## src/rtl/tt_scan_driver_pkg.sv

```systemverilog
// tt_scan_pkg: shared types and constants for the TinyTapeout scan-chain driver.
//   scan_state_e     - frame sequencer states
//   SCAN_BYTE_W      - width of the per-frame data byte
//   tt_scan_latency  - accept-to-out_valid distance in clk12MHz cycles
package tt_scan_pkg;

  localparam int SCAN_BYTE_W = 8;

  typedef enum logic [2:0] {
    ST_IDLE,
    ST_SHIFT,
    ST_LATCH,
    ST_WAIT,
    ST_CAP_SETUP,
    ST_CAP_CLK,
    ST_READOUT,
    ST_DONE
  } scan_state_e;

  // Accept happens in cycle 0; out_valid is high in the returned cycle.
  function automatic int tt_scan_latency(input int chain_bits, input int clk_div,
                                         input int design_wait);
    return 1 + 4 * chain_bits * clk_div + 3 * clk_div + design_wait;
  endfunction

endpackage

```

## src/rtl/tt_scan_driver_if.sv

```systemverilog
// tt_scan_driver_if: byte request/response handshake plus the scan-chain lines.
//   master - driver side: accepts bytes, returns results, drives the chain
//   slave  - board/chain side: issues bytes, consumes results, returns chain data
interface tt_scan_driver_if;
  import tt_scan_pkg::*;

  logic                   in_valid;
  logic [SCAN_BYTE_W-1:0] in_data;
  logic                   in_ready;
  logic                   out_valid;
  logic [SCAN_BYTE_W-1:0] out_data;
  logic                   seg_latch;
  logic                   scan_clk;
  logic                   scan_data;
  logic                   scan_latch_en;
  logic                   scan_select;
  logic                   scan_data_ret;

  modport master (
    input  in_valid, in_data, scan_data_ret,
    output in_ready, out_valid, out_data, seg_latch,
           scan_clk, scan_data, scan_latch_en, scan_select
  );

  modport slave (
    output in_valid, in_data, scan_data_ret,
    input  in_ready, out_valid, out_data, seg_latch,
           scan_clk, scan_data, scan_latch_en, scan_select
  );
endinterface

```

## src/rtl/tt_scan_driver_phase_gen.sv

```systemverilog
// tt_scan_phase_gen: CLK_DIV-cycle phase timer for the scan driver.
//   clk12MHz, reset - system clock, synchronous active-high reset
//   restart_i       - first cycle of the next state starts a fresh low phase
//   phase_end_o     - last cycle of the current CLK_DIV-cycle phase
//   sample_o        - last cycle of a low phase (just before scan_clk rises)
//   slot_end_o      - last cycle of a high phase (end of a bit slot)
//   hi_next_o       - high/low phase flag for the next cycle
module tt_scan_phase_gen #(
  parameter int CLK_DIV = 2
) (
  input  logic clk12MHz,
  input  logic reset,
  input  logic restart_i,
  output logic phase_end_o,
  output logic sample_o,
  output logic slot_end_o,
  output logic hi_next_o
);
  localparam int CW = $clog2(CLK_DIV + 1);
  localparam logic [CW-1:0] CNT_LAST = CW'(CLK_DIV - 1);

  logic [CW-1:0] cnt_q, cnt_d;
  logic          hi_q, hi_d;

  assign phase_end_o = (cnt_q == CNT_LAST);
  assign sample_o    = phase_end_o & ~hi_q;
  assign slot_end_o  = phase_end_o & hi_q;
  assign hi_next_o   = hi_d;

  always_comb begin
    cnt_d = cnt_q + CW'(1);
    hi_d  = hi_q;
    if (restart_i) begin
      cnt_d = '0;
      hi_d  = 1'b0;
    end else if (phase_end_o) begin
      cnt_d = '0;
      hi_d  = ~hi_q;
    end
  end

  always_ff @(posedge clk12MHz) begin
    if (reset) begin
      cnt_q <= '0;
      hi_q  <= 1'b0;
    end else begin
      cnt_q <= cnt_d;
      hi_q  <= hi_d;
    end
  end
endmodule

```

## src/rtl/tt_scan_driver.sv

```systemverilog
// tt_scan_driver: master end of the TinyTapeout scan chain (clk12MHz domain).
//   clk12MHz, reset - system clock, synchronous active-high reset
//   bus (master)    - in_valid/in_data/in_ready byte request,
//                     out_valid/out_data/seg_latch result,
//                     scan_clk/scan_data/scan_latch_en/scan_select to the chain,
//                     scan_data_ret from the chain end
// Each frame shifts one byte in, latches it, waits, captures the design
// outputs and shifts them back out. Every chain line comes straight from a
// flop, computed from the next state so it lines up with the state register.
module tt_scan_driver
  import tt_scan_pkg::*;
#(
  parameter int CHAIN_BITS  = 8,
  parameter int CLK_DIV     = 2,
  parameter int DESIGN_WAIT = 4
) (
  input  logic             clk12MHz,
  input  logic             reset,
  tt_scan_driver_if.master bus
);
  localparam int BW = $clog2(CHAIN_BITS + 1);
  localparam int WW = (DESIGN_WAIT > 0) ? $clog2(DESIGN_WAIT + 1) : 1;
  localparam logic [BW-1:0] BIT_LAST  = BW'(CHAIN_BITS - 1);
  localparam logic [WW-1:0] WAIT_LAST = WW'((DESIGN_WAIT > 0) ? DESIGN_WAIT - 1 : 0);

  scan_state_e state_q, state_d;
  logic [BW-1:0] bit_q, bit_d;
  logic [WW-1:0] wait_q, wait_d;
  logic [CHAIN_BITS-1:0] tx_q, tx_d, rx_q, rx_d;
  logic [SCAN_BYTE_W-1:0] out_data_q, out_data_d;
  logic in_ready_q, in_ready_d, out_valid_q, out_valid_d;
  logic scan_clk_q, scan_clk_d, scan_data_q, scan_data_d;
  logic latch_q, latch_d, select_q, select_d;
  logic restart, phase_end, sample, slot_end, hi_next;

  tt_scan_phase_gen #(.CLK_DIV(CLK_DIV)) u_phase (
    .clk12MHz   (clk12MHz),
    .reset      (reset),
    .restart_i  (restart),
    .phase_end_o(phase_end),
    .sample_o   (sample),
    .slot_end_o (slot_end),
    .hi_next_o  (hi_next)
  );

  // Every state starts with fresh phase/bit/wait counters.
  assign restart = (state_d != state_q);

  always_comb begin
    state_d = state_q;
    bit_d   = bit_q;
    wait_d  = wait_q;
    tx_d    = tx_q;
    rx_d    = rx_q;
    case (state_q)
      ST_IDLE: begin
        if (bus.in_valid && in_ready_q) begin
          tx_d = '0;
          tx_d[CHAIN_BITS-1 -: SCAN_BYTE_W] = bus.in_data;
          state_d = ST_SHIFT;
        end
      end
      ST_SHIFT: begin
        if (slot_end) begin
          tx_d = tx_q << 1;
          if (bit_q == BIT_LAST) state_d = ST_LATCH;
          else bit_d = bit_q + BW'(1);
        end
      end
      ST_LATCH: begin
        if (phase_end) state_d = (DESIGN_WAIT == 0) ? ST_CAP_SETUP : ST_WAIT;
      end
      ST_WAIT: begin
        if (wait_q == WAIT_LAST) state_d = ST_CAP_SETUP;
        else wait_d = wait_q + WW'(1);
      end
      ST_CAP_SETUP: begin
        if (phase_end) state_d = ST_CAP_CLK;
      end
      ST_CAP_CLK: begin
        if (phase_end) state_d = ST_READOUT;
      end
      ST_READOUT: begin
        // First returned bit travels up to the MSB.
        if (sample) rx_d = {rx_q[CHAIN_BITS-2:0], bus.scan_data_ret};
        if (slot_end) begin
          if (bit_q == BIT_LAST) state_d = ST_DONE;
          else bit_d = bit_q + BW'(1);
        end
      end
      ST_DONE: state_d = ST_IDLE;
      default: state_d = ST_IDLE;
    endcase
    if (restart) begin
      bit_d  = '0;
      wait_d = '0;
    end
  end

  // Registered line values for the cycle the next state is presented.
  always_comb begin
    in_ready_d  = (state_d == ST_IDLE);
    out_valid_d = (state_d == ST_DONE);
    out_data_d  = out_data_q;
    if (state_d == ST_DONE) out_data_d = rx_q[CHAIN_BITS-1 -: SCAN_BYTE_W];
    scan_clk_d  = (((state_d == ST_SHIFT) || (state_d == ST_READOUT)) && hi_next)
                  || (state_d == ST_CAP_CLK);
    scan_data_d = (state_d == ST_SHIFT) ? tx_d[CHAIN_BITS-1] : 1'b0;
    latch_d     = (state_d == ST_LATCH);
    select_d    = (state_d == ST_CAP_SETUP) || (state_d == ST_CAP_CLK);
  end

  // ---- control and chain-line registers ----
  always_ff @(posedge clk12MHz) begin
    if (reset) begin
      state_q     <= ST_IDLE;
      bit_q       <= '0;
      wait_q      <= '0;
      in_ready_q  <= 1'b0;
      out_valid_q <= 1'b0;
      out_data_q  <= '0;
      scan_clk_q  <= 1'b0;
      scan_data_q <= 1'b0;
      latch_q     <= 1'b0;
      select_q    <= 1'b0;
    end else begin
      state_q     <= state_d;
      bit_q       <= bit_d;
      wait_q      <= wait_d;
      in_ready_q  <= in_ready_d;
      out_valid_q <= out_valid_d;
      out_data_q  <= out_data_d;
      scan_clk_q  <= scan_clk_d;
      scan_data_q <= scan_data_d;
      latch_q     <= latch_d;
      select_q    <= select_d;
    end
  end

  // ---- shift data registers ----
  always_ff @(posedge clk12MHz) begin
    tx_q <= tx_d;
    rx_q <= rx_d;
  end

  assign bus.in_ready      = in_ready_q;
  assign bus.out_valid     = out_valid_q;
  assign bus.seg_latch     = out_valid_q;
  assign bus.out_data      = out_data_q;
  assign bus.scan_clk      = scan_clk_q;
  assign bus.scan_data     = scan_data_q;
  assign bus.scan_latch_en = latch_q;
  assign bus.scan_select   = select_q;
endmodule

```

## src/flat_wrapper.sv

```systemverilog
// flat-port wrapper written by rule: the top's interface ports become plain ports
module tt_scan_driver_flat import tt_scan_pkg::*;
#(
  parameter int CHAIN_BITS  = 8,
  parameter int CLK_DIV     = 2,
  parameter int DESIGN_WAIT = 4
)
  (clk12MHz, reset, bus_in_valid, bus_in_data, bus_scan_data_ret, bus_in_ready, bus_out_valid, bus_out_data, bus_seg_latch, bus_scan_clk, bus_scan_data, bus_scan_latch_en, bus_scan_select);
  tt_scan_driver_if bus_i ();
  input  logic clk12MHz;
  input  logic reset;
  input wire logic [$bits(bus_i.in_valid)-1:0] bus_in_valid;
  input wire logic [$bits(bus_i.in_data)-1:0] bus_in_data;
  input wire logic [$bits(bus_i.scan_data_ret)-1:0] bus_scan_data_ret;
  output wire logic [$bits(bus_i.in_ready)-1:0] bus_in_ready;
  output wire logic [$bits(bus_i.out_valid)-1:0] bus_out_valid;
  output wire logic [$bits(bus_i.out_data)-1:0] bus_out_data;
  output wire logic [$bits(bus_i.seg_latch)-1:0] bus_seg_latch;
  output wire logic [$bits(bus_i.scan_clk)-1:0] bus_scan_clk;
  output wire logic [$bits(bus_i.scan_data)-1:0] bus_scan_data;
  output wire logic [$bits(bus_i.scan_latch_en)-1:0] bus_scan_latch_en;
  output wire logic [$bits(bus_i.scan_select)-1:0] bus_scan_select;
  assign bus_i.in_valid = bus_in_valid;
  assign bus_i.in_data = bus_in_data;
  assign bus_i.scan_data_ret = bus_scan_data_ret;
  assign bus_in_ready = bus_i.in_ready;
  assign bus_out_valid = bus_i.out_valid;
  assign bus_out_data = bus_i.out_data;
  assign bus_seg_latch = bus_i.seg_latch;
  assign bus_scan_clk = bus_i.scan_clk;
  assign bus_scan_data = bus_i.scan_data;
  assign bus_scan_latch_en = bus_i.scan_latch_en;
  assign bus_scan_select = bus_i.scan_select;
  tt_scan_driver #(.CHAIN_BITS(CHAIN_BITS), .CLK_DIV(CLK_DIV), .DESIGN_WAIT(DESIGN_WAIT)) u_core (.clk12MHz(clk12MHz), .reset(reset), .bus(bus_i));
endmodule
```

## config.mk

```make
export PLATFORM = asap7
export DESIGN_NAME = tt_scan_driver_flat
export DESIGN_NICKNAME = d
export VERILOG_FILES = /design/src/rtl/tt_scan_driver_pkg.sv /design/src/rtl/tt_scan_driver_if.sv /design/src/rtl/tt_scan_driver_phase_gen.sv /design/src/rtl/tt_scan_driver.sv /design/src/flat_wrapper.sv
export SDC_FILE = /design/constraint.sdc
export NUM_CORES = 1
export LEC_CHECK = 0
export BUFFER_PORTS_ARGS = -buffer_cell BUFx4_ASAP7_75t_R
export CELL_PAD_IN_SITES_DETAIL_PLACEMENT = 0
export CELL_PAD_IN_SITES_GLOBAL_PLACEMENT = 1
export CORE_MARGIN = 3
export CORE_UTILIZATION = 35
export CORNER = BC
export DETAILED_ROUTE_END_ITERATION = 10
export HOLD_SLACK_MARGIN = 5.0
export PLACE_DENSITY = 0.75
export SLEW_MARGIN = 25
export SYNTH_ARGS = -nofsm -noshare
export SYNTH_HDL_FRONTEND = slang
export SYNTH_HIERARCHICAL = 1
export SYNTH_MINIMUM_KEEP_SIZE = 0
export SYNTH_SLANG_ARGS = --single-unit
export TNS_END_PERCENT = 30
```

## constraint.sdc

```tcl
# times in ps, capacitances in fF
create_clock -name clk12MHz -period 270 [get_ports clk12MHz]
set_input_delay 40.5 -clock clk12MHz [delete_from_list [all_inputs] [get_ports clk12MHz]]
set_output_delay 40.5 -clock clk12MHz [all_outputs]
set_load 2 [all_outputs]
```

==> flow_metrics.env <==
export IMPL_fin_tns_setup_ps=0
export IMPL_synthSimpleGateAreaFrac_pct=24.8
export IMPL_ant_nets=0
export IMPL_ctsLongestPathBuffers=2
export IMPL_start_kind="flop"
export IMPL_first_iter_violations=33
export IMPL_final_area_sq_um=35.2
export IMPL_syn_area_sq_um=30.7
export IMPL_hpwl_microns=416
export IMPL_hold_buffers=0
export IMPL_seqPwrFrac_pct=59.7
export IMPL_pwr_share_clk_pct=24.9
export IMPL_boundaryPins=27
export IMPL_p_comb_share_pct=15.4
export IMPL_slew_headroom_pct=81.6
export IMPL_finalCriticalPeriod_ps=260
export IMPL_synth_common_cells="DFFHQNx1 (43), INVx1 (43), AO21x1 (18), NOR2x1 (16), OA211x2 (16)"
export IMPL_die_w_microns=15.4
export IMPL_diodes=0
export IMPL_yosysTopAreaCellShare_pct=40.8
export IMPL_synth_seq_cells=43
export IMPL_synth_top_cells_by_area="DFFHQNx1 (41%), INVx1 (6.1%), OA211x2 (6.1%), AO21x1 (5.1%), NOR2x1 (4.6%)"
export IMPL_synth_net_count=251
export IMPL_use_m4_pct=0.878
export IMPL_port_buffer_count=26
export IMPL_hold_viol_final=0
export IMPL_critPathTopFamily="simple AND/OR/NAND/NOR gates"
export IMPL_first_pass_iters=4
export IMPL_use_m2_pct=7.04
export IMPL_grt_busiest_layer="M2"
export IMPL_maxCapViolations=0
export IMPL_layout_drive_gt1_share_pct=37.8
export IMPL_p_leak_nw=22.9
export IMPL_drt_total_wl_microns=543
export IMPL_yosys_warnings=34
export IMPL_globalRoute_totalOverflow=0
export IMPL_synthArstFlopShare_pct=0
export IMPL_path_cells="INVx3 -> OR3x2 -> INVx1 -> AND5x2 -> OA31x2 -> OA211x2 -> INVx1 -> AND3x2 -> NAND2x1 -> OR5x1 -> NAND3x1"
export IMPL_wl_per_cell_microns=1.63
export IMPL_slowest_delay_ps=49
export IMPL_internal_power_mw=0.338
export IMPL_required_ps=300
export IMPL_fin_nets=278
export IMPL_synth_comb_area_leader="simple AND/OR/NAND/NOR gates"
export IMPL_synth_fa_ha_area_share_pct=0
export IMPL_worst_ep_arrival_time_ps=290
export IMPL_synth_compound_area_share_pct=23.4
export IMPL_end_kind="flop"
export IMPL_clk_latency_ps=41
export IMPL_cts_htree_levels=2
export IMPL_synthXorXnorAreaFrac_pct=0.522
export IMPL_fin_cells=333
export IMPL_clkTransAtPathRegs_ps=29
export IMPL_multiInputGateArea_sq_um=15.0
export IMPL_crit_top_cell="INVx1"
export IMPL_finalSetupViolCount=0
export IMPL_critPathKind="reg -> reg"
export IMPL_cts_setup_buffers=0
export IMPL_core_sq_um=83.2
export IMPL_vdd_drop_max_mv=2.95
export IMPL_grt_max_degree=20
export IMPL_final_util_pct=42.3
export IMPL_holdWs_ps=16.1
export IMPL_synthesis_instances=239
export IMPL_clock_fmax_mhz=3850
export IMPL_viasPerCell=6.06
export IMPL_grt_pass1_wl_microns=890
export IMPL_avgSynthCellArea_sq_um=0.128
export IMPL_clock_sinks=43
export IMPL_nFillCells=400
export IMPL_vias=2018
export IMPL_power_share_switching_pct=27.1
export IMPL_grt_pass1_vias=1894
export IMPL_dp_cells=325
export IMPL_grt_setup_unrepaired="no"
export IMPL_dp_slack_ps=15.0
export IMPL_cts_root_buf="BUFx2"
export IMPL_fp_dieH_microns=15.4
export IMPL_drc=0
export IMPL_fin_ws_ps=10.2
export IMPL_switching_power_mw=0.126
export IMPL_synth_top_area_cell="DFFHQNx1"
export IMPL_area_growth_syn_to_layout_pct=14.7
export IMPL_status="completed"
export IMPL_grt_use_m3_pct=4.75
export IMPL_path_buf_inv=3
export IMPL_post_route_period_util_pct=96.2
export IMPL_cts_buffers=5
export IMPL_cts_resized=0
export IMPL_dpl_cell_area_sq_um=34.6
export IMPL_critPathMaxFanout=6
export IMPL_max_slew_worst_pin_slew_ps=58.8
export IMPL_seq_area_sq_um=12.5
export IMPL_hold_path_class="in -> reg"
export IMPL_start_util_pct=36.9
export IMPL_skew_ps=3.51
export IMPL_p_total_mw=0.464
export IMPL_die_area_sq_um=236
export IMPL_ys_flop_type="DFFHQNx1"
export IMPL_globalplace_congestion=0.522
export IMPL_slew_viol_final=0
export IMPL_synth_cell_type_count=35
export IMPL_rows=33
export IMPL_cts_tree="built"
export IMPL_power_density_nw_per_um2=13200
export IMPL_cp_slowest_cell="DFFHQNx1"
export IMPL_track_usage_pct=2.87
export IMPL_ys_seq_area_share_pct=40.8
## cells by family after synthesis
family                    count (synthesis)
and+or+nand+nor                          76
AOI/OAI and AO/OA                        62
buffers and inverters                    57
DFF                                      43
xor gates and xnor gates                  1
## final cells by class
cell class	instances	share of cell area, %
multi-input cells	139	42.5
flip-flops and latches	43	35.6
repair buffers	32	9.03
inverters	45	5.71
well taps	66	5.47
clock buffers	6	1.24
clock inverters	2	0.414
## power groups by stage
stage	logic, mW	registers [mW]	clock network [mW]
floorplan	0.0634	0.285	0
CTS	0.0719	0.277	0.117
finish	0.0714	0.277	0.116
global route	0.0756	0.278	0.123
detailed placement	0.0715	0.287	0
global placement	0.0713	0.287	0
## cell usage in the layout (no fill, tap or decap), drive strengths merged, types with 2 or more instances in the layout
master  count
NOR3        2
AO221       8
OAI21       3
OR4         3
OR3         6
AND3       15
INV        47
AND2        8
OA31        3
NOR2       19
NAND2       8
AND4        4
AO21       19
OA211      16
AND5        3
OR2         6
DFFHQN     43
OA21       12
BUF        38
## path summary, 6_finish.rpt
path                                            from                        endpoint  slack (ps)  depth (start not counted)
hold reg to reg             u_core/rx_q[2]$_DFFE_PP_        u_core/rx_q[3]$_DFFE_PP_          46                          2
setup / recovery  u_core/u_phase/cnt_q[1]$_SDFF_PP0_  u_core/bus.scan_clk$_SDFF_PP0_          10                         11
hold / removal                                 reset    u_core/state_q[2]$_SDFF_PP0_          16                          2
setup reg to reg  u_core/u_phase/cnt_q[1]$_SDFF_PP0_  u_core/bus.scan_clk$_SDFF_PP0_          10                         11
## flip-flops by register name, indices dropped and copies added, names as in the netlist
| register | count |
|---|---|
| u_core/bus.scan_data | 1 |
| u_core/wait_q | 3 |
| u_core/bus.scan_latch_en | 1 |
| u_core/bit_q | 4 |
| u_core/rx_q | 8 |
| u_core/u_phase/hi_q | 1 |
| u_core/bus.out_valid | 1 |
| u_core/tx_q | 8 |
| u_core/u_phase/cnt_q | 2 |
| u_core/state_q | 3 |
| u_core/bus.scan_select | 1 |
| u_core/bus.out_data | 8 |
| u_core/bus.in_ready | 1 |
| u_core/bus.scan_clk | 1 |
## per-layer routing
layer	up-vias	routed length (microns)
M1	861	-
M2	1066	255
M3	75	227
M4	16	33
M5	0	26
M6	0	0
M7	-	0
No activity file was read; power rests on OpenSTA's default activity.
